==> config.mk <==
export PLATFORM = asap7
export DESIGN_NAME = traffic_light_ctrl
export DESIGN_NICKNAME = d
export VERILOG_FILES = /design/src/rtl/traffic_light_pkg.sv /design/src/rtl/traffic_light_ctrl_tick_gen.sv /design/src/rtl/traffic_light_ctrl.sv
export SDC_FILE = /design/constraint.sdc
export NUM_CORES = 1
export LEC_CHECK = 0
export BUFFER_PORTS_ARGS = -buffer_cell BUFx2_ASAP7_75t_R
export CORE_MARGIN = 0.75
export CORE_UTILIZATION = 50
export CORNER = BC
export DETAILED_ROUTE_END_ITERATION = 8
export PLACE_DENSITY = 0.82
export SYNTH_ARGS = -nofsm -noshare
export SYNTH_HDL_FRONTEND = slang
export SYNTH_HIERARCHICAL = 1
export SYNTH_MINIMUM_KEEP_SIZE = 0
export SYNTH_SLANG_ARGS = --single-unit
==> constraint.sdc <==
# times in ps, capacitances in fF
create_clock -name CLK -period 150 [get_ports CLK]
set_input_delay 30 -clock CLK [delete_from_list [all_inputs] [get_ports CLK]]
set_output_delay 30 -clock CLK [all_outputs]
set_load 2 [all_outputs]
==> src/rtl/traffic_light_pkg.sv <==
// Shared phase codes, lamp patterns and timer width
// for the two-road traffic-light controller.
package traffic_light_pkg;

  localparam int TW = 6;

  typedef enum logic [1:0] {
    S_AG = 2'd0,
    S_AY = 2'd1,
    S_BG = 2'd2,
    S_BY = 2'd3
  } phase_t;

  // {A_red, A_yellow, A_green, B_red, B_yellow, B_green}
  localparam logic [5:0] LED_AG = 6'b001_100;
  localparam logic [5:0] LED_AY = 6'b010_100;
  localparam logic [5:0] LED_BG = 6'b100_001;
  localparam logic [5:0] LED_BY = 6'b100_010;

  function automatic logic [5:0] led_of(
    input phase_t p
  );
    led_of = LED_AG;
    unique case (p)
      S_AG: led_of = LED_AG;
      S_AY: led_of = LED_AY;
      S_BG: led_of = LED_BG;
      S_BY: led_of = LED_BY;
    endcase
  endfunction

endpackage

==> src/rtl/traffic_light_ctrl_tick_gen.sv <==
// Tick prescaler: one-clock pulse every CLK_DIV clocks.
// Only instantiated when TL_PRESCALER_EN is defined.
module tick_gen #(
  parameter int CLK_DIV = 1
) (
  input  logic CLK,
  input  logic RSTn,
  output logic tick
);

  localparam int CW =
    (CLK_DIV > 1) ? $clog2(CLK_DIV) : 1;
  localparam logic [CW-1:0] LAST =
    CW'(CLK_DIV - 1);

  logic [CW-1:0] cnt;

  always_ff @(posedge CLK or negedge RSTn) begin
    if (!RSTn) begin
      cnt <= '0;
    end else if (cnt == LAST) begin
      cnt <= '0;
    end else begin
      cnt <= cnt + 1'b1;
    end
  end

  assign tick = (cnt == LAST);

endmodule

==> src/rtl/traffic_light_ctrl.sv <==
// Two-road traffic-light FSM with per-road countdowns.
// Define TL_PRESCALER_EN to divide ticks by CLK_DIV.
module traffic_light_ctrl
  import traffic_light_pkg::*;
#(
  parameter int GREEN_A = 30,
  parameter int GREEN_B = 20,
  parameter int YELLOW  = 5,
  parameter int CLK_DIV = 1
) (
  input  logic          CLK,
  input  logic          RSTn,
  input  logic          AS,
  input  logic          BS,
  output logic [1:0]    state,
  output logic [TW-1:0] A_time,
  output logic [TW-1:0] B_time,
  output logic [5:0]    led
);

  localparam logic [TW-1:0] T_GA  =
    TW'(GREEN_A);
  localparam logic [TW-1:0] T_GAY =
    TW'(GREEN_A + YELLOW);
  localparam logic [TW-1:0] T_GB  =
    TW'(GREEN_B);
  localparam logic [TW-1:0] T_GBY =
    TW'(GREEN_B + YELLOW);
  localparam logic [TW-1:0] T_Y   =
    TW'(YELLOW);
  localparam logic [TW-1:0] T_ONE =
    TW'(1);

  logic tick;

`ifdef TL_PRESCALER_EN
  tick_gen #(
    .CLK_DIV(CLK_DIV)
  ) u_tick (
    .CLK (CLK),
    .RSTn(RSTn),
    .tick(tick)
  );
`else
  localparam int unused_clk_div = CLK_DIV;
  assign tick = 1'b1;
`endif

  phase_t        st_q, st_d;
  logic [TW-1:0] a_q, a_d;
  logic [TW-1:0] b_q, b_d;

  always_ff @(posedge CLK or negedge RSTn) begin
    if (!RSTn) begin
      st_q <= S_AG;
      a_q  <= T_GA;
      b_q  <= T_GAY;
    end else begin
      st_q <= st_d;
      a_q  <= a_d;
      b_q  <= b_d;
    end
  end

  // Greens extend when the other road has no demand;
  // yellows always run to completion.
  always_comb begin
    st_d = st_q;
    a_d  = a_q;
    b_d  = b_q;
    if (tick) begin
      unique case (st_q)
        S_AG: begin
          if (a_q != T_ONE) begin
            a_d = a_q - 1'b1;
            b_d = b_q - 1'b1;
          end else if (BS) begin
            st_d = S_AY;
            a_d  = T_Y;
            b_d  = T_Y;
          end else begin
            a_d = T_GA;
            b_d = T_GAY;
          end
        end
        S_AY: begin
          if (a_q != T_ONE) begin
            a_d = a_q - 1'b1;
            b_d = b_q - 1'b1;
          end else begin
            st_d = S_BG;
            a_d  = T_GBY;
            b_d  = T_GB;
          end
        end
        S_BG: begin
          if (b_q != T_ONE) begin
            a_d = a_q - 1'b1;
            b_d = b_q - 1'b1;
          end else if (AS) begin
            st_d = S_BY;
            a_d  = T_Y;
            b_d  = T_Y;
          end else begin
            a_d = T_GBY;
            b_d = T_GB;
          end
        end
        S_BY: begin
          if (b_q != T_ONE) begin
            a_d = a_q - 1'b1;
            b_d = b_q - 1'b1;
          end else begin
            st_d = S_AG;
            a_d  = T_GA;
            b_d  = T_GAY;
          end
        end
      endcase
    end
  end

  assign state  = st_q;
  assign A_time = a_q;
  assign B_time = b_q;
  assign led    = led_of(st_q);

endmodule

==> asap7_excerpts/config.mk <==
# Excerpt of asap7/config.mk
# The design's config.mk overrides what is set with ?=.
export DONT_USE_CELLS          = *x1p*_ASAP7* *xp*_ASAP7*
export DONT_USE_CELLS          += SDF* ICG*
export PLACE_DENSITY ?= 0.60
export MIN_ROUTING_LAYER       ?= M2
export MIN_CLK_ROUTING_LAYER   ?= M4
export MAX_ROUTING_LAYER       ?= M7
==> asap7_excerpts/tech.lef <==
# Excerpt of asap7/lef/asap7_tech_1x_201209.lef
LAYER M2
  TYPE ROUTING ;
  DIRECTION HORIZONTAL ;
  WIDTH 0.018 ;
  PITCH 0.045 0.036 ;
END M2
LAYER M3
  TYPE ROUTING ;
  DIRECTION VERTICAL ;
  PITCH 0.036 ;
  WIDTH 0.018 ;
END M3
LAYER M4
  TYPE ROUTING ;
  DIRECTION HORIZONTAL ;
  PITCH 0.048 ;
  WIDTH 0.024 ;
END M4
LAYER M5
  TYPE ROUTING ;
  DIRECTION VERTICAL ;
  PITCH 0.048 ;
  WIDTH 0.024 ;
END M5
LAYER M6
  TYPE ROUTING ;
  DIRECTION HORIZONTAL ;
  PITCH 0.064 ;
  WIDTH 0.032 ;
END M6
LAYER M7
  TYPE ROUTING ;
  DIRECTION VERTICAL ;
  PITCH 0.064 ;
  WIDTH 0.032 ;
  TYPE ROUTING ;
  DIRECTION VERTICAL ;
END M7
# Excerpt of asap7/lef/asap7sc7p5t_28_R_1x_220121a.lef
SITE asap7sc7p5t
  CLASS CORE ;
  SIZE 0.054 BY 0.270 ;
END asap7sc7p5t
==> asap7_excerpts/setRC.tcl <==
# Excerpt of asap7/setRC.tcl
# Resistance in kohm and capacitance in fF, per um of wire. Final timing uses extracted values instead.
set_layer_rc -layer M2 -resistance 4.62311E-02 -capacitance 1.84542E-01
set_layer_rc -layer M3 -resistance 3.63251E-02 -capacitance 1.53955E-01
set_layer_rc -layer M4 -resistance 2.03083E-02 -capacitance 1.89434E-01
set_layer_rc -layer M5 -resistance 1.93005E-02 -capacitance 1.71593E-01
set_layer_rc -layer M6 -resistance 1.18619E-02 -capacitance 1.76146E-01
set_layer_rc -layer M7 -resistance 1.25311E-02 -capacitance 1.47030E-01
set_wire_rc -signal -resistance 3.23151E-02 -capacitance 1.73323E-01
set_wire_rc -clock -resistance 5.13971E-02 -capacitance 1.44549E-01
==> asap7_excerpts/cells.lib <==
/* An excerpt, not the whole library; the values are those that the flow read. Cells: for some kinds
   of gate, the type with the most instances after synthesis of run 1. Some cells of the worst setup
   path after layout of run 1 are included. Delay tables are given for some arcs of that path, cut
   to the rows and columns near its slews and loads. Further tables are examples, with their first
   few index points only. Units and nominal conditions, the same in each file, are given once. Other
   cells, attributes and tables are omitted. */
/* asap7/lib/NLDM/asap7sc7p5t_AO_RVT_FF_nldm_211120.lib.gz */
library (asap7sc7p5t_AO_RVT_FF_nldm_211120) {
  delay_model : table_lookup;
  capacitive_load_unit (1,ff);
  leakage_power_unit : "1pW";
  time_unit : "1ps";
  voltage_unit : "1V";
  nom_temperature : 0;
  nom_voltage : 0.77;
  operating_conditions (PVT_0P77V_0C) {
    process : 1;
    temperature : 0;
    voltage : 0.77;
  }
  cell (AOI21x1_ASAP7_75t_R) {
    area : 0.11664;
    leakage_power () {
      value : 80.7926;
    }
    pin (Y) {
      direction : output;
      function : "(!A1 * !B) + (!A2 * !B)";
    }
    pin (A1) {
      direction : input;
      capacitance : 1.23979;
      rise_capacitance : 1.22328;
      fall_capacitance : 1.23979;
    }
    pin (A2) {
      direction : input;
      capacitance : 1.08977;
      rise_capacitance : 1.08884;
      fall_capacitance : 1.08977;
    }
    pin (B) {
      direction : input;
      capacitance : 1.24162;
      rise_capacitance : 1.24162;
      fall_capacitance : 1.23913;
    }
  }
}
/* asap7/lib/NLDM/asap7sc7p5t_INVBUF_RVT_FF_nldm_220122.lib.gz */
library (asap7sc7p5t_INVBUF_RVT_FF_nldm_211120) {
  lu_table_template (delay_template_7x7_x1) {
    variable_1 : input_net_transition;
    variable_2 : total_output_net_capacitance;
  }
  cell (BUFx6f_ASAP7_75t_R) {
    area : 0.1458;
    pin (Y) {
      direction : output;
      function : "A";
      timing () {
        related_pin : "A";
        timing_sense : positive_unate;
        timing_type : combinational;
        cell_rise (delay_template_7x7_x1) {
          index_1 ("5, 10, 20");
          index_2 ("2.88, 5.76, 11.52");
          values ( \
            "11.1796, 12.8783, 15.8158", \
            "12.7552, 14.4453, 17.3573", \
            "15.2904, 17.0001, 19.9247" \
          );
        }
      }
    }
    pin (A) {
      direction : input;
      capacitance : 1.33316;
      rise_capacitance : 1.33316;
      fall_capacitance : 1.32962;
    }
  }
  cell (INVx1_ASAP7_75t_R) {
    area : 0.04374;
    leakage_power () {
      value : 32.6162;
    }
    pin (Y) {
      direction : output;
      function : "!A";
    }
    pin (A) {
      direction : input;
      capacitance : 0.683716;
      rise_capacitance : 0.683678;
      fall_capacitance : 0.683716;
    }
  }
  cell (INVx5_ASAP7_75t_R) {
    area : 0.10206;
    pin (Y) {
      direction : output;
      function : "!A";
      timing () {
        related_pin : "A";
        timing_sense : negative_unate;
        timing_type : combinational;
        cell_rise (delay_template_7x7_x1) {
          index_1 ("10, 20");
          index_2 ("2.88, 5.76");
          values ( \
            "5.95016, 7.91316", \
            "7.76345, 10.3755" \
          );
        }
      }
    }
    pin (A) {
      direction : input;
      capacitance : 3.22842;
      rise_capacitance : 3.22842;
      fall_capacitance : 3.22213;
    }
  }
}
/* asap7/lib/NLDM/asap7sc7p5t_SIMPLE_RVT_FF_nldm_211120.lib.gz */
library (asap7sc7p5t_SIMPLE_RVT_FF_nldm_250407) {
  lu_table_template (delay_template_7x7) {
    variable_1 : input_net_transition;
    variable_2 : total_output_net_capacitance;
  }
  cell (AND2x4_ASAP7_75t_R) {
    area : 0.1458;
    pin (Y) {
      direction : output;
      function : "(A * B)";
      timing () {
        related_pin : "B";
        timing_sense : positive_unate;
        timing_type : combinational;
        cell_rise (delay_template_7x7) {
          index_1 ("5, 10");
          index_2 ("2.88, 5.76, 11.52");
          values ( \
            "14.0492, 16.5452, 20.8609", \
            "15.5063, 17.9984, 22.314" \
          );
        }
      }
    }
    pin (A) {
      direction : input;
      capacitance : 1.12829;
      rise_capacitance : 1.12829;
      fall_capacitance : 1.10568;
    }
    pin (B) {
      direction : input;
      capacitance : 1.0873;
      rise_capacitance : 1.08537;
      fall_capacitance : 1.0873;
    }
  }
}
/* asap7/lib/NLDM/asap7sc7p5t_SEQ_RVT_FF_nldm_220123.lib */
library (asap7sc7p5t_SEQ_RVT_FF_nldm_220123) {
  lu_table_template (delay_template_7x7) {
    variable_1 : input_net_transition;
    variable_2 : total_output_net_capacitance;
  }
  power_lut_template (passive_power_template_7x1) {
    variable_1 : input_transition_time;
  }
  cell (DFFASRHQNx1_ASAP7_75t_R) {
    area : 0.37908;
    leakage_power () {
      value : 190.671;
    }
    pin (QN) {
      direction : output;
      function : "IQN";
      timing () {
        related_pin : "CLK";
        timing_sense : non_unate;
        timing_type : rising_edge;
        cell_fall (delay_template_7x7) {
          index_1 ("20, 40");
          index_2 ("0.72, 1.44, 2.88");
          values ( \
            "40.8568, 44.7739, 51.0991", \
            "45.0069, 48.9207, 55.2367" \
          );
        }
      }
    }
    pin (CLK) {
      direction : input;
      capacitance : 0.503152;
      rise_capacitance : 0.503152;
      fall_capacitance : 0.502958;
      internal_power () {
        when : "(!D * !RESETN * !SETN * !QN)";
        rise_power (passive_power_template_7x1) {
          index_1 ("5, 10, 20");
          values ( \
            "0.3345, 0.32966, 0.324972" \
          );
        }
      }
    }
    pin (D) {
      direction : input;
      capacitance : 0.623429;
      rise_capacitance : 0.623429;
      fall_capacitance : 0.620511;
    }
    pin (RESETN) {
      direction : input;
      capacitance : 0.802909;
      rise_capacitance : 0.802909;
      fall_capacitance : 0.800303;
    }
    pin (SETN) {
      direction : input;
      capacitance : 1.16446;
      rise_capacitance : 1.16211;
      fall_capacitance : 1.16446;
    }
    ff (IQN,IQNN) {
      clear : "!SETN";
      clocked_on : "CLK";
      next_state : "!D";
      preset : "!RESETN";
    }
  }
}
Cells and area after synthesis of run 1, for the excerpt's cell types

Instances and area:

| cell type                     | number | total area (um^2) |
|---|---|---|
| DFFASRHQNx1                   | 14     | 5.307 |
| INVx1                         | 14     | 0.612 |
| AOI21x1                       | 8      | 0.933 |
| BUFx6f                        | 2      | 0.292 |
| AND2x4                        | 1      | 0.146 |
| types not in the excerpt (29) | 76     | 8.427 |
| all cells                     | 115    | 15.717 |

Slew, load and delay along the final worst setup path of run 1

Loads are pin plus wire capacitance. Wire resistance can move a delay away from a plain table lookup.

Kind: flip-flop to output port
Launch clock arrival: 32.2 ps

Arc by arc:

| cell type   | arc       | edges        | wire delay to the input (ps) | input transition (ps) | load capacitance (fF) | arc delay (ps) |
|---|---|---|---|---|---|---|
| DFFASRHQNx1 | CLK -> QN | rise -> fall | 0.0                          | 20.1                  | 1.53                  | 45.1 |
| BUFx6f      | A -> Y    | fall -> fall | 0.1                          | 19.7                  | 7.51                  | 18.2 |
| INVx5       | A -> Y    | fall -> rise | 1.5                          | 11.8                  | 2.44                  | 5.9 |
| BUFx6f      | A -> Y    | rise -> rise | 0.4                          | 6.7                   | 3.06                  | 11.7 |
| AND2x4      | B -> Y    | rise -> rise | 0.6                          | 6.8                   | 3.18                  | 14.6 |
| BUFx6f      | A -> Y    | rise -> rise | 0.6                          | 9.2                   | 2.96                  | 12.3 |

Arrival time: 144.0 ps
Data required time: 120.0 ps
Path slack: -24.0 ps

==> metrics, run 1 <==
hpwl dp=~280 um; r2r setup slk=-15 ps; post-synth top area share=between 30% and 40%; synthesized area=15.7 um2; setup slack after layout=-24.0 ps; Synth warnings=32; Static Leak=between 15 and 20 nW; Layout Area Growth over Synthesis=66.6%; Vias per Instance=roughly 6.5; Clk Latency, worst-skew pair=around 32 ps; Mapped Cells=approximately 120; CTS Root Cell=BUFx2; vias in the first global route=1,431; crit path kind=flip-flop to output port; sequential share of the synthesized area=33.8%; final non-filler cell total=between 200 and 250; min Tclk post-route=between 150 and 200 ps; most frequent cells in the layout=BUFx3 (63), BUFx6f (16), DFFASRHQNx1 (14), TIEHIx1 (14), INVx2 (10); DRC=0; largest net degree at the start of global routing=15; First-pass DRT Iterations=4; die area=50.5 um2; measured slew at the worst slew-check pin=between 50 and 60 ps; Clock transition at path regs=roughly 20 ps; maximum VDD drop=around 42 mV; CP Capture Type=output port; fill count=114; Tcrit/Tclk final=116%; Die H=7.11 um; Antenna Diode Count=0; worst-path fanout max=3; Final Hold Viols=0; Reg2Reg Depth=7; Required @ worst endpoint=roughly 120 ps; fmax=about 5700 MHz; failing checks=setup timing; total power per unit cell area=between 70,000 and 80,000 nW/um2; cell taking the most area after synthesis=DFFASRHQNx1; PortBufs=23; total global routing overflow=0; Die X-Extent=~7 um; initial core utilization=around 52%; Row Count=20; asr flop ratio synth=100%; CTS H-Tree Depth=1; RSZ-0062 raised after global routing=yes; TritonCTS clock tree=done; CTS Buf Count=3; status=finished with violations; Hold WS=~0.27 ps; Final Max Slew Viols=0; top post-synthesis cells by area=DFFASRHQNx1 (34%), XNOR2x2 (7.1%), AOI21x1 (5.9%), AND2x2 (4.5%), INVx1 (3.9%); Iter 0 DRT Violations=45; Layout Nets=roughly 210; Ports=24; Routed WL=between 400 and 500 um; Startpoint Class=flip-flop; routed vias=about 1,600; RePlAce Congestion=0.491; clk_skew=roughly 2.2 ps; Post-Place Cells=211; endpoints failing setup=27; worst r2r src=state[1]; Clock Tree Buf Depth=2; first-pass GRT wire length=721 um; FF-to-FF End=A_time[4]; relative slew slack=approximately 83%; Wirelength per Cell=1.98 um; fraction of layout cells with a size suffix above 1=about two thirds; CTS sink count=14; remaining antenna violation count=0; Yosys cell types=34; Avg Cell Area, Syn=between 0.1 and 0.15 um2; dominant synthesized flop cell=DFFASRHQNx1; Placeable Area=roughly 30 um2; Worst Hold Class=input port to async pin; GRT Total Usage=11.9%; Yosys reg bits=14; CTS Hold Bufs=0; Max Cap Viol=0; Critical Path AT=144 ps; commonest non-fill, non-tap cell in the layout=BUFx3
synth_stat cells, types with 2 or more instances:
| library cell | number |
|---|---|
| DFFASRHQNx1 | 14 |
| INVx1 | 14 |
| AND2x2 | 8 |
| AOI21x1 | 8 |
| XNOR2x2 | 7 |
| AO21x1 | 6 |
| NAND2x1 | 6 |
| OA21x2 | 5 |
| AND3x1 | 4 |
| BUFx2 | 3 |
| BUFx3 | 3 |
| INVx2 | 3 |
| NOR2x1 | 3 |
| AND4x1 | 2 |
| AND4x2 | 2 |
| AO221x1 | 2 |
| AO221x2 | 2 |
| BUFx6f | 2 |
| NAND3x1 | 2 |
| OA211x2 | 2 |
| OAI21x1 | 2 |
| OR4x1 | 2 |
| OR5x1 | 2 |
worst max-delay path by stage:
stage	start	to	slack [ps]	depth (start not counted)
floorplan	B_time[4]	A_time[2]	-15	4
global placement	B_time[3]	A_time[2]	-6	4
detailed placement	B_time[1]	state[0]	-8	5
CTS	state[1]	led[0]	-17	5
global route	state[1]	led[0]	-27	5
finish	state[1]	led[0]	-24	5
critical path, cell delays in order, from the launching register on:
cell	delay [ps]
DFFASRHQNx1	45
BUFx6f	18
INVx5	6
BUFx6f	12
AND2x4	15
BUFx6f	12
registers in the layout, summed over array words and instances, names as in the netlist:
signal,cells
B_time,6
A_time,6
state,2
cells by family after synthesis:
family	Yosys count	share of synthesized area, %
other cells	1	0.278
buf+inv	25	9.93
compound gates	30	22.8
xor+xnor	7	7.14
flops	14	33.8
simple gates	38	26.1
per-layer routing:
| metal | vias up | routed length [um] | part of all wire [%] | GRT usage [%] |
|---|---|---|---|---|
| M7 | - | 0 | 0 | 0 |
| M6 | 0 | 0 | 0 | 0 |
| M5 | 0 | 18 | 3.7 | 3.65 |
| M4 | 21 | 55 | 11 | 2.77 |
| M3 | 151 | 257 | 52 | 25.7 |
| M2 | 869 | 159 | 32 | 25.3 |
| M1 | 563 | - | - | - |
per-stage QoR:
stage | utilization [%] | worst slack (ps) | total power, mW | instance area, um2 | setup TNS (ps)
2_1_floorplan | - | -14.9 | 1.09 | 16.4 | -81.1
3_3_place_gp | 70.3 | -6.18 | 1.39 | 21.1 | -31.5
3_5_place_dp | 70.3 | -7.99 | 1.41 | 21.1 | -48.8
4_1_cts | 83.7 | -17.4 | 1.85 | 25.1 | -189
5_1_grt | 87.2 | -26.5 | 2.05 | 26.2 | -403
6_report | 87.2 | -24.0 | 2.00 | 26.2 | -314
area by class of cell:
type / instances / area, um2 / area share (%)
Clock buffer: 4 / 0.394 / 1.50
Multi-Input combinational cell: 75 / 9.40 / 35.9
Timing Repair Buffer: 83 / 8.33 / 31.8
Inverter: 17 / 0.977 / 3.73
Tap cell: 40 / 1.17 / 4.45
Sequential cell: 14 / 5.31 / 20.3
Tie cell: 14 / 0.612 / 2.34
timing repair:
| item | in CTS | in global routing |
|---|---|---|
| pin swaps | 10 | 1 |
| gates resized for setup | 44 | 19 |
| setup buffers | 25 | 7 |
| endpoints found under the setup margin | 27 | 34 |
power breakdown:
| group | internal [mW] | switching [mW] |
|---|---|---|
| clock network | 0.0569 | 0.0504 |
| registers | 0.257 | 0.0684 |
| logic | 0.928 | 0.640 |
Note: power is estimated with default switching activity, not from simulation.
==> run 2: changes to the inputs <==
--- a/config.mk
+++ b/config.mk
@@ -6,11 +6,12 @@
 export NUM_CORES = 1
 export LEC_CHECK = 0
 export BUFFER_PORTS_ARGS = -buffer_cell BUFx2_ASAP7_75t_R
-export CORE_MARGIN = 0.75
+export CORE_MARGIN = 1
 export CORE_UTILIZATION = 50
 export CORNER = BC
 export DETAILED_ROUTE_END_ITERATION = 8
 export PLACE_DENSITY = 0.82
+export SKIP_LAST_GASP = 1
 export SYNTH_ARGS = -nofsm -noshare
 export SYNTH_HDL_FRONTEND = slang
 export SYNTH_HIERARCHICAL = 1
==> run 2 against run 1 <==
Compared with the run above: the run still ends with setup timing unresolved; setup slack worse by 1.7 ps; largest power group unchanged; via count is 0.75% lower; sequential power barely moved; maximum frequency shrank 0.97%; count of clock-buffer cells in the layout is 1 lower; critical path depth fell by 1; clock power down 31%; global-route usage decreased by 2.2 points.
==> metrics, run 2 (same netlist as run 1, synthesis figures left out) <==
Tcrit/Tclk final=117% (+1.1 points); first-pass GRT wire length=694 um (-3.7%); PortBufs=23 (unchanged); CTS Buf Count=3 (unchanged); measured slew at the worst slew-check pin=55.5 ps (-0.428 ps); endpoints failing setup=24 (-11%); maximum VDD drop=41.5 mV (-0.93%); TritonCTS clock tree=done; setup TNS=-264 ps (+50.0 ps); CTS sink count=14 (unchanged); commonest non-fill, non-tap cell in the layout=BUFx3; Required @ worst endpoint=120 ps (about the same); Antenna Diode Count=0 (unchanged); initial core utilization=52.3% (unchanged); failing checks=setup timing; routed vias=1,592 (-0.75%); WL M4=51 um (-7.3%); RSZ-0062 raised after global routing=yes; Layout Nets=210 (-0.94%); CTS Hold Bufs=0 (unchanged); M2 wire length=157 um (-1.3%); Row Count=20 (unchanged); fmax=5690 MHz (-0.97%); largest net degree at the start of global routing=15 (unchanged); most frequent cells in the layout=BUFx3 (56), BUFx6f (19), DFFASRHQNx1 (14), TIEHIx1 (14), INVx2 (9); Design Power=1.94 mW (-3.1%); RePlAce Congestion=0.494 (+0.69%); min Tclk post-route=176 ps (+1.70 ps); clk_skew=1.97 ps (-0.213 ps); CTS H-Tree Depth=1 (unchanged); total global routing overflow=0 (unchanged); Clock Tree Buf Depth=2 (unchanged); Ports=24 (unchanged); Max Cap Viol=0 (unchanged); First-pass DRT Iterations=4 (unchanged); crit path kind=flip-flop to output port; Clk Latency, worst-skew pair=31 ps (about the same); GRT Total Usage=9.69% (-2.2 points); Critical Path AT=146 ps (+2 ps); DRC=0 (unchanged); Worst Hold Class=input port to async pin; vias in the first global route=1,409 (-1.5%); Placeable Area=30.0 um2 (unchanged); Layout Area Growth over Synthesis=63.9%; total power per unit cell area=75,200 nW/um2 (-1.5%); die area=57.9 um2 (+15%); worst-path fanout max=4 (+1); Clock transition at path regs=19 ps (about the same); Routed WL=500 um (+2.0%); Vias per Instance=6.52 (+0.47%); routed wl M3=273 um (+6.2%); Startpoint Class=flip-flop; Iter 0 DRT Violations=38 (-16%); fraction of layout cells with a size suffix above 1=63.2% (-1.5 points); setup slack after layout=-25.7 ps (-1.70 ps); hpwl dp=302 um (+8.5%); Wirelength per Cell=2.05 um (+3.3%); Static Leak=16.9 nW (-1.8%); remaining antenna violation count=0 (unchanged); Die H=7.61 um (+7.0%); Die X-Extent=7.61 um (+7.0%); CP Capture Type=output port; status=finished with violations; Final Max Slew Viols=0 (unchanged); relative slew slack=82.6% (+0.13 points); pre-CTS setup slack=-9.41 ps (-1.42 ps); CTS Root Cell=BUFx2; Final Hold Viols=0 (unchanged)
## run 2: cell count changes in the layout (fill, tap and decap cells not counted), sizes merged
cell	change
BUF	-3
## run 2: per-layer routing
| metal | global-route usage [%] | vias to the layer above |
|---|---|---|
| M7 | 0 | - |
| M6 | 0 | 0 |
| M5 | 3.13 | 2 |
| M4 | 2.64 | 25 |
| M3 | 21.9 | 145 |
| M2 | 19.3 | 863 |
| M1 | - | 557 |
## run 2: per-stage QoR
stage               cells  area (um2)  hold slack (ps)  utilization, %
floorplan             128        16.4             4.21               -
global placement      211        21.1             36.3            70.1
detailed placement    211        21.1             36.6            70.1
CTS                   228        23.4             3.98            78.0
global route          244        25.8             2.19            85.8
finish                244        25.8             2.52            85.8
## run 2: final timing paths
path / start / to / slack [ps] / cells past startpoint
setup reg to reg: state[1] / A_time[4] / -16 / 7
max in group asynchronous: RSTn / B_time[5] / 117 / 1
hold / removal: RSTn / B_time[3] / 3 / 1
min in group CLK: AS / B_time[0] / 33 / 5
hold reg to reg: A_time[0] / A_time[0] / 60 / 3
setup / recovery: state[0] / led[4] / -26 / 4
## run 2: what timing repair did
action,in CTS,in global routing
cloned,0,0
endpoints found under the setup margin,27,34
pin swaps,6,6
endpoints found under the hold margin,0,0
resized for setup,28,33
setup buffers,14,16
## run 2: area by class of cell
| type | instances | area, um2 |
|---|---|---|
| fill | 118 | 4.27 |
| tie | 14 | 0.612 |
| timing repair buffer | 81 | 8.15 |
| tap | 40 | 1.17 |
| inverter | 17 | 0.919 |
| multi-input combinational | 75 | 9.39 |
| sequential | 14 | 5.31 |
| clock buffer | 3 | 0.219 |
## run 2: report_power, final
group / switching [mW] / internal [mW]
logic: 0.636 / 0.906
clock network: 0.0461 / 0.0273
registers: 0.0657 / 0.257
## run 2: critical path: stages, from the launching register on
cell         delay, ps
DFFASRHQNx1         53
INVx1               17
BUFx6f              16
AND2x4              14
BUFx6f              12
==> run 3: changes to the inputs <==
--- a/config.mk
+++ b/config.mk
@@ -5,6 +5,7 @@
 export SDC_FILE = /design/constraint.sdc
 export NUM_CORES = 1
 export LEC_CHECK = 0
+export ABC_AREA = 1
 export BUFFER_PORTS_ARGS = -buffer_cell BUFx2_ASAP7_75t_R
 export CORE_MARGIN = 1
 export CORE_UTILIZATION = 50
==> run 3 against run 2 <==
Compared with the run above: the flow finishes with violations (hold timing, setup timing); hold slack got worse by 3.7 ps; sequential power is essentially flat; combinational power is 13% lower; sequential share of layout area down 1.2 points; non-clock buffer count decreased by 6; largest cell class unchanged; cell count grew 7.4%.
==> metrics, run 3 <==
Clk Latency, worst-skew pair=33 ps (+2 ps); Routed WL=490 um (-2.0%); Vias per Instance=5.94 (-9.0%); initial core utilization=52.3% (about the same); measured slew at the worst slew-check pin=59.6 ps (+4.06 ps); Layout Nets=225 (+7.1%); r2r setup slk=-16 ps (about the same); CP Capture Type=flip-flop; GRT Total Usage=9.91% (+0.22 points); clk_skew=2.56 ps (+0.584 ps); count leader, synth=NOR2x1; Combinational Power Share=75.7% (-3.9 points); failing checks=hold timing, setup timing; Antenna Diode Count=0 (unchanged); Synth warnings=32 (unchanged); XOR/XNOR Fraction of Synth Area=7.49% (+0.35 points); Iter 0 DRT Violations=12 (-68%); CTS Root Cell=BUFx2; Static Leak=19.5 nW (+16%); final non-filler cell total=262 (+7.4%); most frequent CP cell=NOR2x2; Startpoint Class=flip-flop; Yosys cell types=24 (-29%); most frequent cells in the layout=BUFx3 (48), BUFx6f (20), DFFASRHQNx1 (14), TIEHIx1 (14), NAND2x1 (13); Avg Cell Area, Syn=0.131 um2 (-4.3%); clock share of power=6.2% (+2.4 points); area of placed instances=22.5 um2 (+6.8%); crit path kind=flip-flop to flip-flop; setup TNS=-256 ps (+8.32 ps); Clock Tree Buf Depth=2 (unchanged); dominant synthesized flop cell=DFFASRHQNx1; Clock transition at path regs=21 ps (+2 ps); crit path max-delay cell type=DFFASRHQNx1; commonest non-fill, non-tap cell in the layout=BUFx3; hpwl dp=292 um (-3.3%); relative slew slack=81.4% (-1.3 points); Worst Hold Class=input port to async pin; main combinational cell family by area after synthesis=simple AND/OR/NAND/NOR gates; worst-path fanout max=4 (unchanged); setup slack after layout=-16.3 ps (+9.44 ps); cell taking the most area after synthesis=DFFASRHQNx1; CTS Buf Count=3 (unchanged); first-pass GRT wire length=738 um (+6.3%); asr flop ratio synth=100% (unchanged); routed vias=1,556 (-2.3%); Critical Path AT=187 ps (+41 ps); DRC=0 (unchanged); Simple-Gate Fraction of Synth Area=31.8% (+5.8 points); Die X-Extent=7.85 um (+3.2%); Row Count=21 (+5.0%); die area=61.7 um2 (+6.6%); total power per unit cell area=64,900 nW/um2 (-14%); PortBufs=23 (unchanged); Pint=1.00 mW (-16%); largest net degree at the start of global routing=15 (unchanged); Placeable Area=32.8 um2 (+9.1%); Switch Pwr=0.768 mW (+2.6%); TritonCTS clock tree=done; fmax=6010 MHz (+5.7%); remaining antenna violation count=0 (unchanged); Mapped Cells=131 (+14%); pre-CTS setup slack=-12.2 ps (-2.77 ps); top post-synthesis cells by area=DFFASRHQNx1 (31%), NOR2x1 (9.7%), OAI21x1 (8.2%), NAND2x1 (7.1%), XOR2x2 (6.6%); complex-gate fraction of the synthesized area=20.1% (-2.7 points); Ports=24 (unchanged); Layout Area Growth over Synthesis=59.5%; Final Max Slew Viols=0 (unchanged); Adder-Cell Fraction of Synth Area=0% (unchanged); min Tclk post-route=166 ps (-9.44 ps); First-pass DRT Iterations=2 (-2); slowest stage delay, CP=61 ps (+8 ps); CTS Hold Bufs=0 (unchanged); Required @ worst endpoint=171 ps (+51 ps); Max Cap Viol=0 (unchanged); CTS H-Tree Depth=1 (unchanged); Synth top cells by count=NOR2x1 (19), INVx1 (15), DFFASRHQNx1 (14), NAND2x1 (14), OAI21x1 (12); Wirelength per Cell=1.87 um (-8.7%); CTS sink count=14 (unchanged); endpoints failing setup=26 (+8.3%); total global routing overflow=0 (unchanged); Design Power=1.77 mW (-8.6%); RePlAce Congestion=0.502 (+1.6%); vias in the first global route=1,431 (+1.6%); Post-Place Cells=229 (+8.5%); Hold WS=-1.18 ps (-3.70 ps); Flop pwr share=18.1% (+1.5 points); Final Hold Viols=1 (+1); switch share=43.3% (+4.7 points); Tcrit/Tclk final=111% (-6.3 points); sequential share of the synthesized area=31.0% (-2.8 points); worst path cell trace=INVx4 > NAND2x2 > NOR2x2 > AOI21x1 > BUFx6f > NOR2x2 > NAND3x1 > NAND2x1; synthesized area=17.1 um2 (+9.0%); Yosys reg bits=14 (unchanged); post-synth top area share=31.0% (-2.8 points); fraction of layout cells with a size suffix above 1=57.3% (-6.0 points); Die H=7.85 um (+3.2%); status=finished with violations; Finished Cell Area=27.3 um2 (+6.1%); maximum VDD drop=39.4 mV (-5.2%); RSZ-0062 raised after global routing=yes
-- run 3: changes by cell type in the layout (fill, tap and decap cells not counted), moves of 3 or more --
cell / before / now
NAND2x2: 1 / 5
XNOR2x2: 7 / 1
XOR2x2: 0 / 7
INVx3: 0 / 3
BUFx3: 56 / 48
AND2x4: 5 / 2
NAND2x1: 5 / 13
OAI21x1: 2 / 12
AO21x1: 6 / 3
NOR2x1: 3 / 12
OAI22x1: 0 / 3
NOR2x2: 0 / 12
INVx2: 9 / 5
-- run 3: worst paths after layout --
kind	start	cells past startpoint	to
setup / recovery	B_time[0]	8	state[0]
hold / removal	RSTn	1	A_time[5]
setup reg to reg	B_time[0]	8	state[0]
hold reg to reg	B_time[3]	3	B_time[3]
max in group asynchronous	RSTn	1	B_time[1]
min in group CLK	BS	4	A_time[0]
-- run 3: cells by family (layout without fill, tap and decap cells) --
| logic type | Yosys count | after routing |
|---|---|---|
| other cells | 1 | 14 |
| compound gates | 30 | 30 |
| simple gates | 54 | 54 |
| flops | 14 | 14 |
| xor+xnor | 8 | 8 |
| buf+inv | 24 | 100 |
-- run 3: cell type report --
type                            count  area, um2
Clock buffer                        4      0.394
Multi-Input combinational cell     92       10.8
Inverter                           21       1.34
Tie cell                           14      0.612
Fill cell                         125       5.44
Timing Repair Buffer               75       7.63
Sequential cell                    14       5.31
Tap cell                           42       1.22
-- run 3: what timing repair did --
| action | in CTS | in global routing |
|---|---|---|
| pin swaps | 11 | 9 |
| hold endpoints to repair | 0 | 0 |
| cloned | 0 | 0 |
| endpoints found under the setup margin | 28 | 30 |
| setup buffers | 22 | 8 |
| gates resized for setup | 43 | 14 |
-- run 3: per-stage QoR --
| stage | hold WS (ps) | util [%] |
|---|---|---|
| after floorplan | 4.21 | - |
| after global placement | 36.3 | 68.6 |
| after detailed placement | 36.6 | 68.6 |
| after CTS | 1.51 | 80.3 |
| after global routing | -0.598 | 83.4 |
| final | -1.18 | 83.4 |
-- run 3: layer usage --
| metal | wire length (um) | part of all wire (%) | GRT usage [%] | up-vias |
|---|---|---|---|---|
| M1 | - | - | - | 571 |
| M2 | 158 | 32 | 21.6 | 844 |
| M3 | 260 | 53 | 21.8 | 122 |
| M4 | 55 | 11 | 2.01 | 19 |
| M5 | 16 | 3.3 | 2.52 | 0 |
| M6 | 0 | 0 | 0 | 0 |
| M7 | 0 | 0 | 0 | - |
-- run 3: worst max-delay path: cells and delay by family (launching register included) --
| family | cells | cell delay (ps) |
|---|---|---|
| flip-flops | 1 | 61 |
| AND/OR/NAND/NOR | 5 | 47 |
| buffers and inverters | 2 | 30 |
| AO/OA/AOI/OAI | 1 | 14 |
-- run 3: power groups by stage --
stage | combinational [mW] | clock (mW) | sequential [mW]
global placement | 1.02 | 0 | 0.327
global route | 1.38 | 0.113 | 0.325
detailed placement | 1.03 | 0 | 0.328
floorplan | 0.710 | 0 | 0.349
finish | 1.34 | 0.110 | 0.322
CTS | 1.24 | 0.107 | 0.321
